Note: the PDK is modified. The flow below ran on ASAP7 with modified .lib files, in which the cells' delays, pin capacitances and power were randomly rescaled. The results are therefore not those of the original ASAP7. The other PDK files (.lef, .gds, wire RC) are unchanged.

**src/rtl/up_dn_counter_param.sv**
```systemverilog
// rtl/up_dn_counter_param.sv - parametrised bounded up/down counter with saturate/wrap modes
//
// Purpose: bounded event, timer or credit counter. It has a runtime step, runtime
// inclusive bounds, saturate or wrap behaviour, and a one-cycle wrap pulse.
// Optional feature macro: UP_DN_CNT_STICKY_EN. When it is defined, the block adds
// sticky overflow and underflow flags and a clear input for them.
//
// Ports:
//   clk        rising-edge clock
//   rst        asynchronous active-low reset
//   IN         load value, clamped into [lo_lim, hi_lim]
//   load       load IN on the next edge (highest priority)
//   up/down    count by step (down wins when both are set)
//   step       increment/decrement magnitude
//   lo_lim     inclusive lower bound
//   hi_lim     inclusive upper bound
//   wrap_mode  0 = saturate at bounds, 1 = jump to the opposite bound
//   Counter    registered count
//   high/low   Counter equals hi_lim / lo_lim
//   wrap_p     registered pulse: the last update wrapped
//   cfg_err    lo_lim > hi_lim; the counter freezes while this is set
//   sticky_clr, ovf_sticky, unf_sticky  (UP_DN_CNT_STICKY_EN only)

module up_dn_counter_param #(
  parameter int               WIDTH   = 5,
  parameter logic [WIDTH-1:0] RST_VAL = '0
) (
  input  logic             clk,
  input  logic             rst,
  input  logic [WIDTH-1:0] IN,
  input  logic             load,
  input  logic             up,
  input  logic             down,
  input  logic [WIDTH-1:0] step,
  input  logic [WIDTH-1:0] lo_lim,
  input  logic [WIDTH-1:0] hi_lim,
  input  logic             wrap_mode,
`ifdef UP_DN_CNT_STICKY_EN
  input  logic             sticky_clr,
  output logic             ovf_sticky,
  output logic             unf_sticky,
`endif
  output logic [WIDTH-1:0] Counter,
  output logic             high,
  output logic             low,
  output logic             wrap_p,
  output logic             cfg_err
);

  logic [WIDTH-1:0] counter_q, counter_d;
  logic             wrap_p_q, wrap_p_d;

  // One extra bit so that sums near the top of the range never alias.
  logic [WIDTH:0] cnt_x, step_x, lo_x, hi_x, sum_x, lo_plus_x;
  logic           in_range;
  logic           step_nz;
  logic           lims_equal;

  assign cnt_x      = {1'b0, counter_q};
  assign step_x     = {1'b0, step};
  assign lo_x       = {1'b0, lo_lim};
  assign hi_x       = {1'b0, hi_lim};
  assign sum_x      = cnt_x + step_x;
  assign lo_plus_x  = lo_x + step_x;
  assign in_range   = (counter_q >= lo_lim) && (counter_q <= hi_lim);
  assign step_nz    = (step != '0);
  assign lims_equal = (lo_lim == hi_lim);

  function automatic logic [WIDTH-1:0] clamp(input logic [WIDTH-1:0] v,
                                             input logic [WIDTH-1:0] lo,
                                             input logic [WIDTH-1:0] hi);
    if (v < lo)      clamp = lo;
    else if (v > hi) clamp = hi;
    else             clamp = v;
  endfunction

  always_comb begin
    counter_d = counter_q;
    wrap_p_d  = 1'b0;
    if (!cfg_err) begin
      if (load) begin
        counter_d = clamp(IN, lo_lim, hi_lim);
      end else if (up || down) begin
        if (!in_range) begin
          // Bounds moved under the counter: pull it back in first, with no step applied.
          counter_d = clamp(counter_q, lo_lim, hi_lim);
        end else if (step_nz) begin
          if (down) begin
            // cnt - step < lo  is evaluated as  cnt < lo + step  so nothing underflows.
            if (cnt_x < lo_plus_x) begin
              counter_d = wrap_mode ? hi_lim : lo_lim;
              // With equal bounds the counter is pinned, so no wrap is reported.
              wrap_p_d  = wrap_mode && !lims_equal;
            end else begin
              counter_d = counter_q - step;
            end
          end else begin
            if (sum_x > hi_x) begin
              counter_d = wrap_mode ? lo_lim : hi_lim;
              wrap_p_d  = wrap_mode && !lims_equal;
            end else begin
              counter_d = sum_x[WIDTH-1:0];
            end
          end
        end
      end
    end
  end

  always_ff @(posedge clk or negedge rst) begin
    if (!rst) begin
      counter_q <= RST_VAL;
      wrap_p_q  <= 1'b0;
    end else begin
      counter_q <= counter_d;
      wrap_p_q  <= wrap_p_d;
    end
  end

`ifdef UP_DN_CNT_STICKY_EN
  logic ovf_q, ovf_d, unf_q, unf_d;
  logic step_active, ovf_hit, unf_hit;

  // Only an in-range counting step can hit a bound. Load, clamp and hold never set the flags.
  assign step_active = !cfg_err && !load && in_range && step_nz;
  assign ovf_hit     = step_active && up && !down && (sum_x >= hi_x);
  assign unf_hit     = step_active && down && (cnt_x <= lo_plus_x);

  always_comb begin
    ovf_d = ovf_q;
    unf_d = unf_q;
    if (sticky_clr) begin
      ovf_d = 1'b0;
      unf_d = 1'b0;
    end
    // A set in the same cycle takes priority over a clear.
    if (ovf_hit) ovf_d = 1'b1;
    if (unf_hit) unf_d = 1'b1;
  end

  always_ff @(posedge clk or negedge rst) begin
    if (!rst) begin
      ovf_q <= 1'b0;
      unf_q <= 1'b0;
    end else begin
      ovf_q <= ovf_d;
      unf_q <= unf_d;
    end
  end

  assign ovf_sticky = ovf_q;
  assign unf_sticky = unf_q;
`endif

  assign Counter = counter_q;
  assign wrap_p  = wrap_p_q;
  assign high    = (counter_q == hi_lim);
  assign low     = (counter_q == lo_lim);
  assign cfg_err = (lo_lim > hi_lim);

endmodule

```
**config.mk**
```make
export PLATFORM = asap7
export DESIGN_NAME = up_dn_counter_param
export DESIGN_NICKNAME = d
export VERILOG_FILES = /design/src/rtl/up_dn_counter_param.sv
export SDC_FILE = /design/constraint.sdc
export NUM_CORES = 1
export LEC_CHECK = 0
export BUFFER_PORTS_ARGS = -buffer_cell BUFx2_ASAP7_75t_R
export CAP_MARGIN = 30
export CELL_PAD_IN_SITES_DETAIL_PLACEMENT = 1
export CELL_PAD_IN_SITES_GLOBAL_PLACEMENT = 2
export CORE_ASPECT_RATIO = 0.8
export CORE_MARGIN = 2
export CORE_UTILIZATION = 40
export CORNER = TC
export CTS_CLUSTER_DIAMETER = 50
export CTS_CLUSTER_SIZE = 10
export DETAILED_ROUTE_END_ITERATION = 6
export HOLD_SLACK_MARGIN = 5.0
export PLACE_DENSITY_LB_ADDON = 0.1
export SYNTH_ARGS = -nofsm -noshare
export SYNTH_HDL_FRONTEND = slang
export SYNTH_SLANG_ARGS = --single-unit
export TC_NLDM_LIB_FILES = /design/modified/asap7sc7p5t_AO_RVT_TT_nldm_211120.lib /design/modified/asap7sc7p5t_INVBUF_RVT_TT_nldm_220122.lib /design/modified/asap7sc7p5t_OA_RVT_TT_nldm_211120.lib /design/modified/asap7sc7p5t_SIMPLE_RVT_TT_nldm_211120.lib /design/modified/asap7sc7p5t_SEQ_RVT_TT_nldm_220123.lib
```
**constraint.sdc**
```tcl
# times in ps, capacitances in fF
create_clock -name clk -period 1060 [get_ports clk]
set_clock_uncertainty 20 [all_clocks]
set_input_delay 159 -clock clk [delete_from_list [all_inputs] [get_ports clk]]
set_output_delay 159 -clock clk [all_outputs]
set_load 0.5 [all_outputs]
```
**asap7_excerpts/config.mk**
```make
# From asap7/config.mk (excerpt)
# A value set with ?= is a default, which the design's own settings replace.
export DONT_USE_CELLS          = *x1p*_ASAP7* *xp*_ASAP7*
export DONT_USE_CELLS          += SDF* ICG*
export IO_PLACER_H             ?= M4
export IO_PLACER_V             ?= M5
export PLACE_DENSITY ?= 0.60
export MIN_ROUTING_LAYER       ?= M2
export MIN_CLK_ROUTING_LAYER   ?= M4
export MAX_ROUTING_LAYER       ?= M7
```
**asap7_excerpts/tech.lef**
```lef
# From asap7/lef/asap7_tech_1x_201209.lef (excerpt)
LAYER M1
  TYPE ROUTING ;
  DIRECTION VERTICAL ;
  PITCH 0.036 ;
  WIDTH 0.018 ;
END M1
LAYER M2
  TYPE ROUTING ;
  DIRECTION HORIZONTAL ;
  WIDTH 0.018 ;
  PITCH 0.045 0.036 ;
END M2
LAYER M3
  TYPE ROUTING ;
  DIRECTION VERTICAL ;
  PITCH 0.036 ;
  WIDTH 0.018 ;
END M3
LAYER M4
  TYPE ROUTING ;
  DIRECTION HORIZONTAL ;
  PITCH 0.048 ;
  WIDTH 0.024 ;
END M4
LAYER M5
  TYPE ROUTING ;
  DIRECTION VERTICAL ;
  PITCH 0.048 ;
  WIDTH 0.024 ;
END M5
LAYER M6
  TYPE ROUTING ;
  DIRECTION HORIZONTAL ;
  PITCH 0.064 ;
  WIDTH 0.032 ;
END M6
LAYER M7
  TYPE ROUTING ;
  DIRECTION VERTICAL ;
  PITCH 0.064 ;
  WIDTH 0.032 ;
  TYPE ROUTING ;
  DIRECTION VERTICAL ;
END M7
# From asap7/lef/asap7sc7p5t_28_R_1x_220121a.lef (excerpt)
SITE asap7sc7p5t
  CLASS CORE ;
  SIZE 0.054 BY 0.270 ;
END asap7sc7p5t
```
**asap7_excerpts/setRC.tcl**
```tcl
# From asap7/setRC.tcl (excerpt)
# kohm/um and fF/um, for estimates until the routed wires are extracted.
set_layer_rc -layer M2 -resistance 4.62311E-02 -capacitance 1.84542E-01
set_layer_rc -layer M3 -resistance 3.63251E-02 -capacitance 1.53955E-01
set_layer_rc -layer M4 -resistance 2.03083E-02 -capacitance 1.89434E-01
set_layer_rc -layer M5 -resistance 1.93005E-02 -capacitance 1.71593E-01
set_layer_rc -layer M6 -resistance 1.18619E-02 -capacitance 1.76146E-01
set_layer_rc -layer M7 -resistance 1.25311E-02 -capacitance 1.47030E-01
set_wire_rc -signal -resistance 3.23151E-02 -capacitance 1.73323E-01
set_wire_rc -clock -resistance 5.13971E-02 -capacitance 1.44549E-01
```
**asap7_excerpts/modified/cells.lib**
```liberty
/* modified .lib (not the original values) */
/* An excerpt, not the whole library; the values are the modified ones that the flow read. It holds,
   for a selection of cell families, the type with the most total area after synthesis of run 1. It
   also covers part of the worst setup path after layout of run 1. Delay tables are given for some
   arcs of that path, cut to the rows and columns near its slews and loads. Where several tables fit
   an arc's edges, the slowest sets its delay; tables that set no delay on this path are left out.
   Further tables are examples, with their first few index points only. All files have the units and
   conditions of the first. Other cells, attributes and tables are omitted. */
/* /design/modified/asap7sc7p5t_AO_RVT_TT_nldm_211120.lib (modified) */
library (asap7sc7p5t_AO_RVT_TT_nldm_211120) {
  delay_model : table_lookup;
  capacitive_load_unit (1,ff);
  leakage_power_unit : "1pW";
  time_unit : "1ps";
  voltage_unit : "1V";
  nom_voltage : 0.7;
  lu_table_template (delay_template_7x7_x1) {
    variable_1 : input_net_transition;
    variable_2 : total_output_net_capacitance;
  }
  power_lut_template (power_template_7x7_x1) {
    variable_1 : input_transition_time;
    variable_2 : total_output_net_capacitance;
  }
  cell (AO21x1_ASAP7_75t_R) {
    area : 0.08748;
    leakage_power () {
      value : 66.7332;
    }
    pin (Y) {
      direction : output;
      function : "(A1 * A2) + (B)";
      max_capacitance : 46.08;
      internal_power () {
        related_pin : "B";
        when : "(!A1 * !A2)";
        rise_power (power_template_7x7_x1) {
          index_1 ("5, 10");
          index_2 ("0.72, 1.44, 2.88");
          values ( \
            "0.121286, 0.126151, 0.130134", \
            "0.116294, 0.120884, 0.125014" \
          );
        }
      }
    }
    pin (A1) {
      direction : input;
      capacitance : 0.550465;
      rise_capacitance : 0.550465;
      fall_capacitance : 0.542004;
    }
    pin (A2) {
      direction : input;
      capacitance : 0.56432;
      rise_capacitance : 0.56432;
      fall_capacitance : 0.563914;
    }
    pin (B) {
      direction : input;
      capacitance : 0.56503;
      rise_capacitance : 0.558865;
      fall_capacitance : 0.56503;
    }
  }
  cell (AO22x1_ASAP7_75t_R) {
    area : 0.13122;
    pin (Y) {
      direction : output;
      function : "(A1 * A2) + (B1 * B2)";
      max_capacitance : 46.08;
      timing () {
        related_pin : "B1";
        timing_sense : positive_unate;
        timing_type : combinational;
        when : "(!A1 * A2 * B2)";
        cell_fall (delay_template_7x7_x1) {
          index_1 ("40, 80");
          index_2 ("0.72, 1.44");
          values ( \
            "32.0569, 35.0438", \
            "40.5058, 43.637" \
          );
        }
      }
    }
    pin (A1) {
      direction : input;
      capacitance : 0.369553;
      rise_capacitance : 0.369553;
      fall_capacitance : 0.369009;
    }
    pin (A2) {
      direction : input;
      capacitance : 0.40449;
      rise_capacitance : 0.400216;
      fall_capacitance : 0.40449;
    }
    pin (B1) {
      direction : input;
      capacitance : 0.392963;
      rise_capacitance : 0.392963;
      fall_capacitance : 0.387673;
    }
    pin (B2) {
      direction : input;
      capacitance : 0.419208;
      rise_capacitance : 0.419208;
      fall_capacitance : 0.419007;
    }
  }
}
/* /design/modified/asap7sc7p5t_INVBUF_RVT_TT_nldm_220122.lib (modified) */
library (asap7sc7p5t_INVBUF_RVT_TT_nldm_211120) {
  lu_table_template (delay_template_7x7_x1) {
    variable_1 : input_net_transition;
    variable_2 : total_output_net_capacitance;
  }
  cell (BUFx2_ASAP7_75t_R) {
    area : 0.0729;
    leakage_power () {
      value : 91.4054;
    }
    pin (Y) {
      direction : output;
      function : "A";
      max_capacitance : 92.16;
      timing () {
        related_pin : "A";
        timing_sense : positive_unate;
        timing_type : combinational;
        cell_rise (delay_template_7x7_x1) {
          index_1 ("5, 10, 20");
          index_2 ("5.76, 11.52, 23.04, 46.08");
          values ( \
            "33.4423, 48.0286, 76.8259, 134.286", \
            "35.7599, 50.2594, 79.0249, 136.492", \
            "39.7342, 54.2303, 83.0553, 140.523" \
          );
        }
      }
    }
    pin (A) {
      direction : input;
      capacitance : 0.737305;
      rise_capacitance : 0.737305;
      fall_capacitance : 0.737237;
    }
  }
  cell (INVx1_ASAP7_75t_R) {
    area : 0.04374;
    leakage_power () {
      value : 25.0678;
    }
    pin (Y) {
      direction : output;
      function : "!A";
      max_capacitance : 46.08;
      timing () {
        related_pin : "A";
        timing_sense : negative_unate;
        timing_type : combinational;
        cell_fall (delay_template_7x7_x1) {
          index_1 ("80, 160, 320");
          index_2 ("2.88, 5.76, 11.52, 23.04");
          values ( \
            "32.5327, 46.1996, 66.6755, 103.055", \
            "43.4782, 62.4537, 90.2866, 131.801", \
            "57.4134, 83.6217, 122.184, 178.779" \
          );
        }
      }
    }
    pin (A) {
      direction : input;
      capacitance : 0.607529;
      rise_capacitance : 0.607529;
      fall_capacitance : 0.607254;
    }
  }
}
/* /design/modified/asap7sc7p5t_OA_RVT_TT_nldm_211120.lib (modified) */
library (asap7sc7p5t_OA_RVT_TT_nldm_211120) {
  lu_table_template (delay_template_7x7_x1) {
    variable_1 : input_net_transition;
    variable_2 : total_output_net_capacitance;
  }
  power_lut_template (power_template_7x7_x1) {
    variable_1 : input_transition_time;
    variable_2 : total_output_net_capacitance;
  }
  cell (OA211x2_ASAP7_75t_R) {
    area : 0.11664;
    leakage_power () {
      value : 77.6385;
    }
    pin (Y) {
      direction : output;
      function : "(A1 * B * C) + (A2 * B * C)";
      max_capacitance : 92.16;
      timing () {
        related_pin : "B";
        timing_sense : positive_unate;
        timing_type : combinational;
        when : "(A1 * A2 * C)";
        cell_fall (delay_template_7x7_x1) {
          index_1 ("5, 10, 20");
          index_2 ("2.88, 5.76, 11.52");
          values ( \
            "27.3694, 31.869, 39.3637", \
            "28.6147, 33.0878, 40.58", \
            "30.9113, 35.4147, 42.9139" \
          );
        }
      }
      internal_power () {
        related_pin : "C";
        when : "(!A1 * A2 * B)";
        rise_power (power_template_7x7_x1) {
          index_1 ("5, 10");
          index_2 ("1.44, 2.88, 5.76");
          values ( \
            "0.253607, 0.261937, 0.27258", \
            "0.250951, 0.259469, 0.270843" \
          );
        }
      }
    }
    pin (A1) {
      direction : input;
      capacitance : 0.619877;
      rise_capacitance : 0.613566;
      fall_capacitance : 0.619877;
    }
    pin (A2) {
      direction : input;
      capacitance : 0.656473;
      rise_capacitance : 0.656147;
      fall_capacitance : 0.656473;
    }
    pin (B) {
      direction : input;
      capacitance : 0.500141;
      rise_capacitance : 0.500141;
      fall_capacitance : 0.492187;
    }
    pin (C) {
      direction : input;
      capacitance : 0.513657;
      rise_capacitance : 0.513657;
      fall_capacitance : 0.502737;
    }
  }
}
/* /design/modified/asap7sc7p5t_SIMPLE_RVT_TT_nldm_211120.lib (modified) */
library (asap7sc7p5t_SIMPLE_RVT_TT_nldm_211120) {
  lu_table_template (delay_template_7x7_x1) {
    variable_1 : input_net_transition;
    variable_2 : total_output_net_capacitance;
  }
  cell (AND2x2_ASAP7_75t_R) {
    area : 0.08748;
    leakage_power () {
      value : 106.348;
    }
    pin (Y) {
      direction : output;
      function : "(A * B)";
      max_capacitance : 92.16;
      timing () {
        related_pin : "A";
        timing_sense : positive_unate;
        timing_type : combinational;
        cell_rise (delay_template_7x7_x1) {
          index_1 ("5, 10");
          index_2 ("1.44, 2.88");
          values ( \
            "13.9313, 16.5003", \
            "14.7997, 17.3609" \
          );
        }
      }
    }
    pin (A) {
      direction : input;
      capacitance : 0.613824;
      rise_capacitance : 0.613824;
      fall_capacitance : 0.597031;
    }
    pin (B) {
      direction : input;
      capacitance : 0.668429;
      rise_capacitance : 0.668052;
      fall_capacitance : 0.668429;
    }
  }
  cell (MAJx2_ASAP7_75t_R) {
    area : 0.13122;
    leakage_power () {
      value : 129.783;
    }
    pin (Y) {
      direction : output;
      function : "(A * B) + (A * C) + (B * C)";
      max_capacitance : 92.16;
      timing () {
        related_pin : "A";
        timing_sense : positive_unate;
        timing_type : combinational;
        cell_rise (delay_template_7x7_x1) {
          index_1 ("5, 10");
          index_2 ("1.44, 2.88");
          values ( \
            "18.0994, 21.3111", \
            "19.3314, 22.5367" \
          );
        }
      }
    }
    pin (A) {
      direction : input;
      capacitance : 0.639451;
      rise_capacitance : 0.639062;
      fall_capacitance : 0.639451;
    }
    pin (B) {
      direction : input;
      capacitance : 1.20665;
      rise_capacitance : 1.19708;
      fall_capacitance : 1.20665;
    }
    pin (C) {
      direction : input;
      capacitance : 1.02614;
      rise_capacitance : 1.02614;
      fall_capacitance : 1.02525;
    }
  }
  cell (NAND2x1_ASAP7_75t_R) {
    area : 0.08748;
    leakage_power () {
      value : 82.112;
    }
    pin (Y) {
      direction : output;
      function : "(!A) + (!B)";
      max_capacitance : 46.08;
      timing () {
        related_pin : "A";
        timing_sense : negative_unate;
        timing_type : combinational;
        cell_rise (delay_template_7x7_x1) {
          index_1 ("5, 10, 20");
          index_2 ("0.72, 1.44");
          values ( \
            "8.19791, 10.5396", \
            "9.55307, 11.9717", \
            "12.4431, 14.8161" \
          );
        }
      }
    }
    pin (A) {
      direction : input;
      capacitance : 1.0991;
      rise_capacitance : 1.0991;
      fall_capacitance : 1.05891;
    }
    pin (B) {
      direction : input;
      capacitance : 1.09927;
      rise_capacitance : 1.09762;
      fall_capacitance : 1.09927;
    }
  }
  cell (NOR2x1_ASAP7_75t_R) {
    area : 0.08748;
    leakage_power () {
      value : 62.3677;
    }
    pin (Y) {
      direction : output;
      function : "(!A * !B)";
      max_capacitance : 46.08;
      timing () {
        related_pin : "A";
        timing_sense : negative_unate;
        timing_type : combinational;
        cell_rise (delay_template_7x7_x1) {
          index_1 ("5, 10, 20");
          index_2 ("0.72, 1.44");
          values ( \
            "7.40693, 9.64603", \
            "8.60691, 10.8637", \
            "10.5121, 13.0233" \
          );
        }
      }
    }
    pin (A) {
      direction : input;
      capacitance : 0.931265;
      rise_capacitance : 0.896281;
      fall_capacitance : 0.931265;
    }
    pin (B) {
      direction : input;
      capacitance : 0.945977;
      rise_capacitance : 0.945977;
      fall_capacitance : 0.94368;
    }
  }
  cell (OR3x1_ASAP7_75t_R) {
    area : 0.08748;
    leakage_power () {
      value : 106.689;
    }
    pin (Y) {
      direction : output;
      function : "(A) + (B) + (C)";
      max_capacitance : 46.08;
    }
    pin (A) {
      direction : input;
      capacitance : 0.579679;
      rise_capacitance : 0.579679;
      fall_capacitance : 0.577624;
    }
    pin (B) {
      direction : input;
      capacitance : 0.542001;
      rise_capacitance : 0.530908;
      fall_capacitance : 0.542001;
    }
    pin (C) {
      direction : input;
      capacitance : 0.542281;
      rise_capacitance : 0.530154;
      fall_capacitance : 0.542281;
    }
  }
  cell (OR4x1_ASAP7_75t_R) {
    area : 0.10206;
    pin (Y) {
      direction : output;
      function : "(A) + (B) + (C) + (D)";
      max_capacitance : 46.08;
      timing () {
        related_pin : "A";
        timing_sense : positive_unate;
        timing_type : combinational;
        cell_fall (delay_template_7x7_x1) {
          index_1 ("10, 20");
          index_2 ("1.44, 2.88, 5.76");
          values ( \
            "26.7283, 31.554, 39.6088", \
            "28.4359, 33.2425, 41.3061" \
          );
        }
      }
    }
    pin (A) {
      direction : input;
      capacitance : 0.584252;
      rise_capacitance : 0.584252;
      fall_capacitance : 0.580648;
    }
    pin (B) {
      direction : input;
      capacitance : 0.540818;
      rise_capacitance : 0.530253;
      fall_capacitance : 0.540818;
    }
    pin (C) {
      direction : input;
      capacitance : 0.536821;
      rise_capacitance : 0.526288;
      fall_capacitance : 0.536821;
    }
    pin (D) {
      direction : input;
      capacitance : 0.555887;
      rise_capacitance : 0.543696;
      fall_capacitance : 0.555887;
    }
  }
  cell (TIEHIx1_ASAP7_75t_R) {
    area : 0.04374;
    leakage_power () {
      value : 0.47349;
    }
    pin (H) {
      direction : output;
      function : "1";
    }
  }
  cell (XNOR2x2_ASAP7_75t_R) {
    area : 0.16038;
    leakage_power () {
      value : 139.557;
    }
    pin (Y) {
      direction : output;
      function : "(A * B) + (!A * !B)";
      max_capacitance : 92.16;
      timing () {
        related_pin : "A";
        timing_sense : positive_unate;
        timing_type : combinational;
        when : "B";
        cell_rise (delay_template_7x7_x1) {
          index_1 ("5, 10");
          index_2 ("1.44, 2.88, 5.76");
          values ( \
            "25.9192, 30.2934, 37.8053", \
            "27.2858, 31.6594, 39.1729" \
          );
        }
      }
    }
    pin (A) {
      direction : input;
      capacitance : 0.924022;
      rise_capacitance : 0.919973;
      fall_capacitance : 0.924022;
    }
    pin (B) {
      direction : input;
      capacitance : 0.893331;
      rise_capacitance : 0.893331;
      fall_capacitance : 0.793982;
    }
  }
}
/* /design/modified/asap7sc7p5t_SEQ_RVT_TT_nldm_220123.lib (modified) */
library (asap7sc7p5t_SEQ_RVT_TT_nldm_220123) {
  lu_table_template (delay_template_7x7) {
    variable_1 : input_net_transition;
    variable_2 : total_output_net_capacitance;
  }
  power_lut_template (passive_power_template_7x1) {
    variable_1 : input_transition_time;
  }
  cell (DFFASRHQNx1_ASAP7_75t_R) {
    area : 0.37908;
    leakage_power () {
      value : 300.097;
    }
    pin (QN) {
      direction : output;
      function : "IQN";
      max_capacitance : 46.08;
      timing () {
        related_pin : "CLK";
        timing_sense : non_unate;
        timing_type : rising_edge;
        cell_rise (delay_template_7x7) {
          index_1 ("5, 10");
          index_2 ("0.72, 1.44");
          values ( \
            "68.2104, 75.1086", \
            "70.5042, 77.4001" \
          );
        }
      }
    }
    pin (CLK) {
      direction : input;
      capacitance : 0.541592;
      rise_capacitance : 0.541592;
      fall_capacitance : 0.539482;
      internal_power () {
        when : "(!D * !RESETN * !SETN * !QN)";
        rise_power (passive_power_template_7x1) {
          index_1 ("5, 10");
          values ( \
            "0.397851, 0.393521" \
          );
        }
      }
    }
    pin (D) {
      direction : input;
      capacitance : 0.657164;
      rise_capacitance : 0.657164;
      fall_capacitance : 0.653743;
    }
    pin (RESETN) {
      direction : input;
      capacitance : 0.865554;
      rise_capacitance : 0.865554;
      fall_capacitance : 0.862669;
    }
    pin (SETN) {
      direction : input;
      capacitance : 1.26296;
      rise_capacitance : 1.26037;
      fall_capacitance : 1.26296;
    }
    ff (IQN,IQNN) {
      clear : "!SETN";
      clocked_on : "CLK";
      next_state : "!D";
      preset : "!RESETN";
    }
  }
}
```
# results with the modified .lib
; Yosys cells after proc, flatten, opt, wreduce, memory -nomap -nowiden
; Cells that the tools add are included.
[word_totals]
output_inout_bits = 9
elab_cells = 48
reg_bits = 6
[classes]
reduce_logical = 8
eq_ne = 4
bitwise = 1
mux = 21
addsub = 3
magnitude_cmp = 9
[ops]
columns = operator, count
row1 = $mux 5, 13
row2 = $eq 5x5->1, 3
row3 = $gt 5x5->1, 3
row4 = $add 5x5->6, 2
row5 = $lt 5x5->1, 2
row6 = $mux 1, 8
row7 = $gt 6x5->1, 1
row8 = $lt 5x6->1, 1
row9 = $ge 5x5->1, 1
row10 = $le 5x5->1, 1
row11 = $reduce_bool 5->1, 1
row12 = $sub 5x5->5, 1
row13 = $reduce_and 4->1, 1
row14 = $reduce_bool 4->1, 1
row15 = $ne 3x2->1 const B, 1
row16 = $logic_and 1x1->1, 2
row17 = $reduce_bool 2->1, 1
row18 = $logic_not 1->1, 1
row19 = $logic_or 1x1->1, 1
row20 = $not 1->1, 1

; Longest topological paths before layout
; Gate-level depths: netlist of run 1.
[depth]
word_depth = 10
depth_mapped = 15
depth_no_buf = 14

; Least setup slack after synthesis of run 1
; No wires, ideal clock.
[synth_path]
kind = input to register
startpoint = in step[0]
endpoint = reg counter_q[0], in the netlist Counter[0]
stages = 13
t_arrival_ps = 485.1
path_slack_ps = 528.6
cell_sequence = BUFx6f -> NAND2x1 -> FAx1 -> INVx1 -> FAx1 -> XNOR2x2 -> XNOR2x2 -> MAJx2 -> MAJx2 -> NAND2x1 -> AO221x1 -> AO21x1 -> AO221x2
[synth_via]
elab_chain_len = 8
[synth_rtl]
columns = item, line_no
row1 = from (decl), 34  ; input logic [WIDTH-1:0] step,
row2 = "$add 5x5->6, on equally long branches", "63, 64"
row3 = $gt 6x5->1 / $lt 5x6->1 (equally long branches), "98, 90"
row4 = "$mux 5, on equally long branches", "98, 90"
row5 = $mux 5, 88  ; if (down) begin
row6 = $mux 5, 87  ; end else if (step_nz) begin
row7 = $mux 5, 84  ; if (!in_range) begin
row8 = $mux 5, 83  ; end else if (up || down) begin
row9 = $mux 5, 81  ; if (load) begin
row10 = to (signal assigned), 115  ; counter_q <= counter_d;
row11 = to (decl), 50  ; logic [WIDTH-1:0] counter_q, counter_d;
; Parallel ways exist; a longest one is shown, timed or not. The select of a mux whose other input is x is not followed.
; A chain may end at the register's enable or synchronous reset.

; Worst setup path after layout of run 1
[layout_path]
startpoint = in hi_lim[4]
endpoint = out cfg_err
[layout_via]
elab_chain_len = 1
[layout_rtl]
columns = item, line_no
row1 = from (decl), 36  ; input logic [WIDTH-1:0] hi_lim,
row2 = $gt 5x5->1, 159  ; assign cfg_err = (lo_lim > hi_lim);
row3 = to (decl), 47  ; output logic cfg_err
; No other way between the ends.

; Cells and area after synthesis of run 1, for the excerpt's cell types
[synth_cells_by_type]
columns = lib_cell, count, area_um2
row1 = DFFASRHQNx1, 6, 2.274
row2 = AO21x1, 24, 2.100
row3 = OA211x2, 17, 1.983
row4 = INVx1, 33, 1.443
row5 = MAJx2, 11, 1.443
row6 = NAND2x1, 16, 1.400
row7 = AND2x2, 14, 1.225
row8 = XNOR2x2, 7, 1.123
row9 = AO22x1, 8, 1.050
row10 = NOR2x1, 10, 0.875
row11 = OR3x1, 7, 0.612
row12 = BUFx2, 7, 0.510
row13 = OR4x1, 2, 0.204
row14 = TIEHIx1, 1, 0.044
row15 = types not in the excerpt (33), 96, 13.399
row16 = total, 259, 29.685

; Cell delays on the worst setup path of the routed design of run 1
; With extracted wires. A load is pins plus wire; the timer also models wire resistance, so a delay can differ from the table's value at that load.
[layout_path_start]
kind = input to output
port_arrival_ps = 159.0
[layout_path_arcs]
columns = lib_cell, arc, edges, wire_delay_in_ps, input_slew_ps, fanout, load_cap_fF, cell_delay_ps, t_out_ps
row1 = BUFx2, A -> Y, rise -> rise, 0.1, 0.2, 13, 14.07, 50.5, 209.6
row2 = INVx1, A -> Y, rise -> fall, 2.5, 87.7, 6, 5.76, 47.4, 259.5
row3 = AO22x1, B1 -> Y, fall -> fall, 0.9, 56.9, 2, 1.36, 38.3, 298.7
row4 = OR4x1, A -> Y, fall -> fall, 0.1, 15.2, 2, 1.63, 28.2, 327.0
row5 = OA211x2, B -> Y, fall -> fall, 0.1, 15.2, 3, 3.03, 29.9, 357.0
row6 = BUFx2, A -> Y, fall -> fall, 0.4, 14.8, 1, 0.67, 25.6, 383.0
[layout_capture]
t_arrival_ps = 383.0
t_required_ps = 881.0
path_slack_ps = 498.0

# results with the modified .lib
==> reports/qor.log, run 1 <==
INFO  final_layout   num-nets-final=318
INFO  pwr            static-leakage-power=14.00nW
INFO  final_layout   synthToLayoutAreaGrowth=9.970%
INFO  drt            post-route-drc-count=0
INFO  clocking       numCtsBuffers=3
INFO  global_routing grt_first_pass_wirelength=1.303mm
INFO  synth          yosysWarningCount=1
INFO  final_layout   fillCellCount=523
INFO  min_path       min_delay_worst_type=primary input to async pin
INFO  clocking       cts_tree=built
INFO  status         status=finished, final reports clean
INFO  drt            drtIter0Drc=82
INFO  sta            timing_max_transition_violations_final=0
INFO  clocking       cts-htree-levels=1
INFO  setup_path     critical_path_class=primary input to primary output
INFO  pwr            comb_power_share=78.8%
INFO  synth          postSynthRegisterBits=6
INFO  synth          synth_largest_area_cell=DFFASRHQNx1_ASAP7_75t_R
INFO  clocking       clockBufferDepth=2
INFO  pwr            p_int=0.07567mW
INFO  setup_path     critical-path-top-delay-family=buffers and inverters
INFO  floorplanning  floorplan.die_area=159.6um^2
INFO  synth          synth_top_area_share=7.662%
INFO  drt            final_antenna_net_count=0
INFO  global_routing gr-usage-all-layers=6.282%
INFO  floorplanning  pin_count=35
INFO  pwr            power_switching=0.06265mW
INFO  sta            maxSlewHeadroom=42.78%
INFO  synth          synth_cells=259
INFO  sta            rsz0062_at_grt=no
INFO  sta            layout_min_cycle_time=562.0ps
INFO  sta            timing.fmax=1.779GHz
INFO  setup_path     critical_path_peak_fanout=13
INFO  setup_path     critPathMostFrequentCell=BUFx2_ASAP7_75t_R
INFO  setup_path     crit_arrival=383ps
INFO  global_routing overflow=0
INFO  setup_path     number_of_stages_on_the_worst_setup_path=6
INFO  pwr            switching_share=45.29%
INFO  setup_path     regToRegEndpoint=Counter[0]
INFO  synth          synth.top_cells.by_area=DFFASRHQNx1_ASAP7_75t_R (7.7%), AO21x1_ASAP7_75t_R (7.1%), OA211x2_ASAP7_75t_R (6.7%), INVx1_ASAP7_75t_R (4.9%), MAJx2_ASAP7_75t_R (4.9%)
INFO  clocking       later_pin_clock_latency_in_the_skew_report=50ps
INFO  synth          yosys.area_share.adder=8.301%
INFO  synth          basic_gate_share_of_the_synthesized_area_counting_and_or_nand_and_nor_cells=22.35%
INFO  run            max_cap_violations=0
INFO  setup_path     worst_setup_path_start_kind=primary input
INFO  synth          ys_dominant_reg_cell=DFFASRHQNx1_ASAP7_75t_R
INFO  pwr            power.sequential.fraction=16.0%
INFO  synth          syn-mean-instance-area=0.1146um^2
INFO  floorplanning  rows=27
INFO  floorplanning  die_x=13.63um
INFO  clocking       cts.sink_count=6
INFO  placed_design  numPortBuffers=34
INFO  placed_design  finalWeightedCongestion=0.6024
INFO  sta            layout_worst_path_cycle_share=53.02%
INFO  drt            vias_per_cell=7.696
INFO  synth          post_synthesis_cell_area=29.69um^2
INFO  floorplanning  core=69.68um^2
INFO  synth          combinational_family_with_the_most_area_after_synthesis=compound AO/OA/AOI/OAI gates
INFO  sta            tns=0ps
INFO  setup_path     cp-end-kind=primary output
INFO  drt            routed_wire_length_per_instance=2.457um
INFO  setup_path     r2r_cells=13
INFO  setup_path     r2r_setup_slack=501ps
INFO  setup_path     rr_startpoint=Counter[0]
INFO  synth          synth_commonest_cells=INVx1_ASAP7_75t_R (33), AO21x1_ASAP7_75t_R (24), OA211x2_ASAP7_75t_R (17), NAND2x1_ASAP7_75t_R (16), AND2x2_ASAP7_75t_R (14)
INFO  synth          synth_sequential_area_ratio=7.662%
INFO  synth          synth_compound_gate_area_share=42.78%
INFO  clocking       clk_pin_slew_worst_paths=18ps
INFO  synth          post_synth_xor_area_fraction=8.743%
INFO  setup_path     count_of_buffer_and_inverter_cells_on_the_critical_path=3
INFO  clocking       cts_hold_buffers=0
INFO  sta            setup_viol=0
INFO  global_routing via_count_of_the_first_global_routing_pass=2366
INFO  clocking       post_cts.resized_instances=0
INFO  floorplanning  floorplan.initialDensity=42.60%
INFO  sta            hold_violations=0
INFO  final_layout   postLayoutCoreUtil=46.85%
INFO  synth          synth_cell_types=47
INFO  drt            vias=2609
INFO  global_routing pin_count_of_the_biggest_net_entering_global_routing=16
INFO  setup_path     cpPeakStageDelay=51ps
INFO  pwr            ir_drop=0.001302V
INFO  final_layout   num_antenna_cells=0
INFO  pwr            pwr-share-clk=5.2%
INFO  sta            tightest_slew=183.1ps
INFO  setup_path     critPathRequiredTime=881ps
INFO  pwr            pwr_density_cell=4238nW/um^2
INFO  setup_path     cp_cell_sequence=BUFx2 > INVx1 > AO22x1 > OR4x1 > OA211x2 > BUFx2
INFO  synth          synth_async_sr_flop_share=100.0%
INFO  clocking       postCtsSetupBuffers=0
INFO  drt            detail_route.first_pass.iterations=4
INFO  setup_path     worst_path_max_delay_cell=BUFx2_ASAP7_75t_R
INFO  synth          synth_most_common_cell=INVx1_ASAP7_75t_R
INFO  floorplanning  dieHeight=11.71um
INFO  clocking       ctsRootBufferMaster=BUFx2_ASAP7_75t_R
INFO  drt            wirelength=833um
INFO  final_layout   post_route_cells_drive_above_1_share=42.81%
INFO  placed_design  dp_hpwl=673.2um
## cell families (layout without fill, tap and decap cells)
family | Yosys count | after routing
flip-flops | 6 | 6
XOR/XNOR | 16 | 16
AND/OR/NAND/NOR | 69 | 69
adder cells (fa/ha/maj) | 16 | 16
other | 1 | 6
AO/OA/AOI/OAI | 102 | 102
buffers and inverters | 49 | 70
## power by group through the flow
stage               Combinational [mW]  Clock, mW  Sequential (mW)
floorplan                        0.102          0           0.0172
global placement                 0.108          0           0.0224
detailed placement               0.109          0           0.0224
CTS                              0.109    0.00724           0.0222
global route                     0.114    0.00761           0.0226
finish                           0.109    0.00721           0.0221
## flip-flops by register name, indices dropped and copies added, names as in the netlist
register and count:
Counter 5, wrap_p 1
## placed cells by master, fill, tap and decap left out, types with 5 or more instances in the layout
cell,count
AND2x2_ASAP7_75t_R,14
AO21x1_ASAP7_75t_R,24
AO221x1_ASAP7_75t_R,5
AO22x1_ASAP7_75t_R,8
AOI211x1_ASAP7_75t_R,5
BUFx2_ASAP7_75t_R,37
DFFASRHQNx1_ASAP7_75t_R,6
FAx1_ASAP7_75t_R,5
INVx1_ASAP7_75t_R,33
MAJx2_ASAP7_75t_R,11
NAND2x1_ASAP7_75t_R,16
NOR2x1_ASAP7_75t_R,10
OA211x2_ASAP7_75t_R,17
OA21x2_ASAP7_75t_R,8
OAI21x1_ASAP7_75t_R,10
OR2x2_ASAP7_75t_R,5
OR3x1_ASAP7_75t_R,7
TIEHIx1_ASAP7_75t_R,6
XNOR2x2_ASAP7_75t_R,7
XOR2x2_ASAP7_75t_R,7
## worst max-delay path by stage
stage	start	to	slack, ps
after floorplan	step[0]	Counter[0]	529
after global placement	step[1]	Counter[0]	490
after detailed placement	step[1]	Counter[0]	483
after CTS	hi_lim[4]	cfg_err	501
after global routing	Counter[0]	Counter[0]	486
final	hi_lim[4]	cfg_err	498
## per-layer routing
layer | GRT usage (%) | wire length [um]
M7 | 0 | 0
M6 | 0 | 0
M5 | 1.075 | 20
M4 | 1.460 | 71
M3 | 11.84 | 376
M2 | 15.95 | 365
## worst reg2reg max path: stages (launching register included)
cell and delay, ps:
DFFASRHQNx1_ASAP7_75t_R 132, INVx1_ASAP7_75t_R 50, NAND2x1_ASAP7_75t_R 24, FAx1_ASAP7_75t_R 17, INVx1_ASAP7_75t_R 29, FAx1_ASAP7_75t_R 25
XNOR2x2_ASAP7_75t_R 45, XNOR2x2_ASAP7_75t_R 44, MAJx2_ASAP7_75t_R 34, MAJx2_ASAP7_75t_R 30, NAND2x1_ASAP7_75t_R 18, AO221x1_ASAP7_75t_R 31
AO21x1_ASAP7_75t_R 15, AO221x2_ASAP7_75t_R 25
## cell type report
type	count	area [um^2]	share of cell area, %
sequential	6	2.274	6.967
inverter	33	1.443	4.422
tie	6	0.2624	0.8039
clock buffer	3	0.2187	0.6699
timing repair buffer	34	2.479	7.593
tap	54	1.575	4.824
multi-input combinational	203	24.39	74.72
## stage by stage
step / power, mW / cells / worst slack, ps / instance area (um^2) / hold WS, ps
after detailed placement: 0.1315 / 336 / 482.6 / 32.43 / 116.6
after CTS: 0.1387 / 339 / 501.1 / 32.64 / 76.75
after global routing: 0.1440 / 339 / 486.3 / 32.64 / 73.73
after floorplan: 0.1190 / 264 / 528.6 / 29.90 / 99.51
final: 0.1383 / 339 / 498.0 / 32.64 / 76.23
after global placement: 0.1308 / 336 / 489.8 / 32.43 / 116.8
Note: power is estimated with default switching activity, not from simulation.
==> run 2, diff against run 1 <==
--- a/config.mk
+++ b/config.mk
@@ -11,7 +11,7 @@
 export CELL_PAD_IN_SITES_GLOBAL_PLACEMENT = 2
 export CORE_ASPECT_RATIO = 0.8
 export CORE_MARGIN = 2
-export CORE_UTILIZATION = 40
+export CORE_UTILIZATION = 37
 export CORNER = TC
 export CTS_CLUSTER_DIAMETER = 50
 export CTS_CLUSTER_SIZE = 10
==> constraint.sdc (replaced) <==
# times in ps, capacitances in fF
create_clock -name clk -period 590 [get_ports clk]
set_clock_uncertainty 20 [all_clocks]
set_input_delay 88.5 -clock clk [delete_from_list [all_inputs] [get_ports clk]]
set_output_delay 88.5 -clock clk [all_outputs]
set_load 0.5 [all_outputs]
# results with the modified .lib
==> reports/qor.log, run 2 (synthesized netlist as in run 1, its figures left out) <==
INFO  floorplanning  rows=29
INFO  pwr            pwr_density_cell=7675nW/um^2
INFO  floorplanning  floorplan.die_area=168.3um^2
INFO  setup_path     critical_path_class=flop to flop
INFO  sta            hold_violations=0
INFO  final_layout   synthToLayoutAreaGrowth=11.54%
INFO  clocking       cts.sink_count=6
INFO  drt            final_antenna_net_count=0
INFO  min_path       min_delay_worst_type=primary input to async pin
INFO  sta            layout_worst_path_cycle_share=82.47%
INFO  clocking       clk_pin_slew_worst_paths=17ps
INFO  drt            drtIter0Drc=62
INFO  global_routing pin_count_of_the_biggest_net_entering_global_routing=16
INFO  drt            detail_route.first_pass.iterations=4
INFO  placed_design  numPortBuffers=34
INFO  final_layout   num_antenna_cells=0
INFO  clocking       cts_tree=built
INFO  setup_path     critPathRequiredTime=598ps
INFO  clocking       cts_hold_buffers=0
INFO  global_routing overflow=0
INFO  clocking       post_cts.resized_instances=0
INFO  drt            routed_wire_length_per_instance=2.487um
INFO  floorplanning  die_x=14.01um
INFO  clocking       later_pin_clock_latency_in_the_skew_report=49ps
INFO  clocking       postCtsSetupBuffers=0
INFO  sta            setup_viol=0
INFO  clocking       clockBufferDepth=2
INFO  sta            layout_min_cycle_time=486.5ps
INFO  placed_design  detailed_place.area=32.89um^2
INFO  placed_design  finalWeightedCongestion=0.6094
INFO  final_layout   num-nets-final=322
INFO  final_layout   final_common_cell=BUFx2_ASAP7_75t_R
INFO  final_layout   design_area=33.11um^2
INFO  global_routing gr-usage-all-layers=5.997%
INFO  final_layout   post_route_cells_drive_above_1_share=43.60%
INFO  global_routing grt_first_pass_wirelength=1.326mm
INFO  clocking       cts-htree-levels=1
INFO  global_routing via_count_of_the_first_global_routing_pass=2448
INFO  setup_path     cp-end-kind=flop
INFO  setup_path     worst_setup_path_start_kind=flop
INFO  final_layout   largest_register_ff_count=5
INFO  clocking       ctsRootBufferMaster=BUFx2_ASAP7_75t_R
INFO  setup_path     critical_path_peak_fanout=5
INFO  sta            worst_hold_margin=7.449ps
INFO  final_layout   most-common-layout-cells=BUFx2_ASAP7_75t_R (37), INVx1_ASAP7_75t_R (33), AO21x1_ASAP7_75t_R (24), OA211x2_ASAP7_75t_R (17), NAND2x1_ASAP7_75t_R (16)
INFO  final_layout   final_cell_count_no_fill=347
INFO  clocking       numCtsBuffers=3
INFO  placed_design  dp_hpwl=697.8um
INFO  setup_path     crit_arrival=495ps
INFO  drt            vias_per_cell=7.346
INFO  pwr            static-leakage-power=14.28nW
INFO  sta            tns=0ps
INFO  sta            timing_max_transition_violations_final=0
INFO  floorplanning  core=77.80um^2
INFO  sta            timing.fmax=2.055GHz
INFO  sta            rsz0062_at_grt=no
INFO  floorplanning  pin_count=35
INFO  drt            vias=2549
INFO  floorplanning  floorplan.initialDensity=38.16%
INFO  sta            tightest_slew=152.3ps
INFO  status         status=finished, final reports clean
INFO  sta            maxSlewHeadroom=52.41%
INFO  run            max_cap_violations=0
INFO  pwr            ir_drop=0.003023V
INFO  drt            post-route-drc-count=0
INFO  floorplanning  dieHeight=12.01um
INFO  placed_design  placed_cells_incl_taps=344
INFO  drt            wirelength=863um
run 2: cell type report:
| type | count | area [um^2] |
|---|---|---|
| Tap cell | 58 | 1.691 |
| Tie cell | 6 | 0.2624 |
| Fill cell | 559 | 44.69 |
| Sequential cell | 6 | 2.274 |
| Inverter | 33 | 1.443 |
| Multi-Input combinational cell | 203 | 24.39 |
| Timing Repair Buffer | 38 | 2.829 |
| Clock buffer | 3 | 0.2187 |
run 2: final timing paths:
| kind | endpoint | slack (ps) | from | depth (start not counted) |
|---|---|---|---|---|
| setup / recovery | Counter[0] | 103 | Counter[0] | 13 |
| setup reg to reg | Counter[0] | 103 | Counter[0] | 13 |
| hold / removal | Counter[4] | 7 | rst | 1 |
| hold reg to reg | Counter[0] | 104 | Counter[0] | 2 |
| max in group asynchronous | wrap_p | 525 | rst | 1 |
| min in group clk | Counter[3] | 58 | load | 3 |
run 2: critical path, stage by stage (launching register included):
cell and delay (ps):
DFFASRHQNx1_ASAP7_75t_R 94, INVx1_ASAP7_75t_R 33, NAND2x1_ASAP7_75t_R 14, FAx1_ASAP7_75t_R 18, INVx1_ASAP7_75t_R 23, FAx1_ASAP7_75t_R 28, XNOR2x2_ASAP7_75t_R 42, XNOR2x2_ASAP7_75t_R 44
MAJx2_ASAP7_75t_R 33, MAJx2_ASAP7_75t_R 30, NAND2x1_ASAP7_75t_R 17, AO221x1_ASAP7_75t_R 30, AO21x1_ASAP7_75t_R 14, AO221x2_ASAP7_75t_R 24
run 2: report_power, final:
part	internal, mW	switching [mW]	leakage [nW]
Combinational	0.109	0.102	13.1
Clock	0.00781	0.00490	0.137
Sequential	0.0237	0.00699	1.08
run 2: routing by layer:
layer	track usage, %	part of all wire [%]	vias to the layer above	routed length [um]
M7	0	0	-	0
M6	0	0	0	0
M5	0.9931	2.3	0	20
M4	1.078	5.8	21	50
M3	11.57	45	109	390
M2	15.27	47	1436	402
M1	-	-	983	-
run 2: through the flow:
stage          setup WS [ps]  util (%)  total power [mW]
3_3_place_gp           96.66     42.28            0.2424
3_5_place_dp           92.08     42.28            0.2424
5_1_grt                89.52     42.56            0.2645
6_report               103.5     42.56            0.2541
2_1_floorplan          99.63         -            0.2137
4_1_cts                104.5     42.56            0.2550
==> run 3, diff against run 2 <==
==> constraint.sdc (replaced) <==
# times in ps, capacitances in fF
create_clock -name clk -period 460 [get_ports clk]
set_clock_uncertainty 20 [all_clocks]
set_input_delay 69 -clock clk [delete_from_list [all_inputs] [get_ports clk]]
set_output_delay 69 -clock clk [all_outputs]
set_load 0.5 [all_outputs]
# results with the modified .lib
==> reports/qor.log, run 3 (synthesized netlist as in run 1, its figures left out) <==
INFO  sta            timing.fmax=2.191GHz
INFO  setup_path     crit_arrival=466ps
INFO  global_routing via_count_of_the_first_global_routing_pass=2501
INFO  pwr            static-leakage-power=15.37nW
INFO  final_layout   num-nets-final=337
INFO  clocking       clockBufferDepth=2
INFO  placed_design  finalWeightedCongestion=0.5770
INFO  floorplanning  core=77.80um^2
INFO  pwr            pwr-share-clk=4.8%
INFO  sta            tightest_slew=118.1ps
INFO  sta            layout_min_cycle_time=456.4ps
INFO  global_routing gr-usage-all-layers=6.377%
INFO  setup_path     cp-end-kind=flop
INFO  setup_path     worst_setup_path_start_kind=flop
INFO  sta            layout_worst_path_cycle_share=99.21%
INFO  drt            routed-wl-m3=406um
INFO  pwr            power.sequential.fraction=10.7%
INFO  floorplanning  dieHeight=12.01um
INFO  pwr            switching_share=43.35%
INFO  drt            routed-wl-m4=88um
INFO  final_layout   largest_register_ff_count=5
INFO  final_layout   most-common-layout-cells=BUFx2_ASAP7_75t_R (38), INVx1_ASAP7_75t_R (33), AO21x1_ASAP7_75t_R (24), BUFx3_ASAP7_75t_R (18), OA211x2_ASAP7_75t_R (17)
INFO  sta            tns=0ps
INFO  clocking       cts-htree-levels=1
INFO  sta            setup_viol=0
INFO  global_routing overflow=0
INFO  drt            final_antenna_net_count=0
INFO  clocking       later_pin_clock_latency_in_the_skew_report=50ps
INFO  drt            routed_wire_length_per_instance=2.486um
INFO  setup_path     r2r_setup_slack=4ps
INFO  drt            wirelength=900um
INFO  floorplanning  die_x=14.01um
INFO  drt            vias=2750
INFO  placed_design  detailed_place.area=34.00um^2
INFO  pwr            ir_drop=0.002851V
INFO  setup_path     critical_path_peak_fanout=5
INFO  global_routing grt_first_pass_wirelength=1.396mm
INFO  sta            rsz0062_at_grt=yes
INFO  min_path       min_delay_worst_type=primary input to async pin
INFO  final_layout   final_common_cell=BUFx2_ASAP7_75t_R
INFO  pwr            power_switching=0.1499mW
INFO  run            max_cap_violations=0
INFO  sta            timing_max_transition_violations_final=0
INFO  drt            detail_route.first_pass.iterations=3
INFO  placed_design  placed_cells_incl_taps=356
INFO  final_layout   final_cell_count_no_fill=362
INFO  placed_design  numPortBuffers=34
INFO  setup_path     critical_path_class=flop to flop
INFO  clocking       cts_tree=built
INFO  clocking       cts.sink_count=6
INFO  setup_path     critPathRequiredTime=470ps
INFO  floorplanning  floorplan.initialDensity=38.16%
INFO  drt            drtIter0Drc=56
INFO  final_layout   postLayoutCoreUtil=44.30%
INFO  global_routing pin_count_of_the_biggest_net_entering_global_routing=16
INFO  sta            hold_violations=0
INFO  clocking       post_cts.resized_instances=0
INFO  final_layout   synthToLayoutAreaGrowth=16.11%
INFO  pwr            p_int=0.1959mW
INFO  clocking       numCtsBuffers=3
INFO  final_layout   design_area=34.47um^2
INFO  floorplanning  floorplan.die_area=168.3um^2
INFO  drt            m2_length=381um
INFO  floorplanning  pin_count=35
INFO  pwr            comb_power_share=84.5%
INFO  final_layout   post_route_cells_drive_above_1_share=46.71%
INFO  clocking       clk_pin_slew_worst_paths=18ps
INFO  status         status=finished, final reports clean
INFO  sta            maxSlewHeadroom=63.08%
INFO  drt            vias_per_cell=7.597
INFO  clocking       ctsRootBufferMaster=BUFx2_ASAP7_75t_R
INFO  floorplanning  rows=29
INFO  pwr            report.power.total=0.3458mW
INFO  drt            post-route-drc-count=0
INFO  placed_design  dp_hpwl=734.4um
INFO  final_layout   num_antenna_cells=0
INFO  pwr            pwr_density_cell=10030nW/um^2
-- run 3: cell types whose count changed in the layout (fill, tap and decap cells not counted), sizes merged --
cell and delta:
BUF +15
-- run 3: worst max-delay path, cell delays in order, from the launching register on --
cell and delay (ps):
DFFASRHQNx1_ASAP7_75t_R 89, INVx1_ASAP7_75t_R 25, NAND2x1_ASAP7_75t_R 12, FAx1_ASAP7_75t_R 17, INVx1_ASAP7_75t_R 21, FAx1_ASAP7_75t_R 27
XNOR2x2_ASAP7_75t_R 40, XNOR2x2_ASAP7_75t_R 42, MAJx2_ASAP7_75t_R 30, MAJx2_ASAP7_75t_R 32, NAND2x2_ASAP7_75t_R 13, AO221x1_ASAP7_75t_R 27
AO21x1_ASAP7_75t_R 14, AO221x2_ASAP7_75t_R 24
-- run 3: timing repair --
item                                   4_1_cts  5_1_grt
endpoints found under the hold margin        6        0
setup endpoints to repair                    1        4
pin swaps                                    0        4
setup buffers                                1        1
hold buffers                                 1        0
-- run 3: metrics by stage --
| step | hold slack, ps | worst slack [ps] |
|---|---|---|
| 2_1_floorplan | 20.85 | -18.98 |
| 3_3_place_gp | 46.35 | 3.092 |
| 3_5_place_dp | 46.19 | 1.914 |
| 4_1_cts | 8.424 | 0.08427 |
| 5_1_grt | 6.846 | -8.231 |
| 6_report | 8.272 | 3.624 |
-- run 3: path summary, 6_finish.rpt --
| path | endpoint | start | cells after the start |
|---|---|---|---|
| max | Counter[0] | Counter[0] | 13 |
| min in group clk | Counter[3] | load | 3 |
| min | Counter[4] | rst | 2 |
| min reg2reg | Counter[2] | Counter[2] | 2 |
| max reg2reg | Counter[0] | Counter[0] | 13 |
| max in group asynchronous | Counter[2] | rst | 2 |
-- run 3: power groups by stage --
stage               Sequential, mW  Combinational (mW)  Clock, mW
floorplan                   0.0396               0.236          0
global placement            0.0375               0.288          0
detailed placement          0.0372               0.289          0
CTS                         0.0369               0.292     0.0168
global route                0.0373               0.305     0.0177
finish                      0.0370               0.292     0.0167
-- run 3: cell type report --
cell class / count / area, um^2
Clock buffer: 3 / 0.2187
Inverter: 33 / 1.443
Sequential cell: 6 / 2.274
Fill cell: 574 / 43.33
Multi-Input combinational cell: 203 / 24.45
Tap cell: 58 / 1.691
Tie cell: 6 / 0.2624
Timing Repair Buffer: 53 / 4.126
-- run 3: layer usage --
layer	share of wire [%]	GRT usage, %
M6	0	0
M2	42	15.96
M5	2.6	1.135
M7	0	0
M4	9.8	1.828
M3	45	11.96
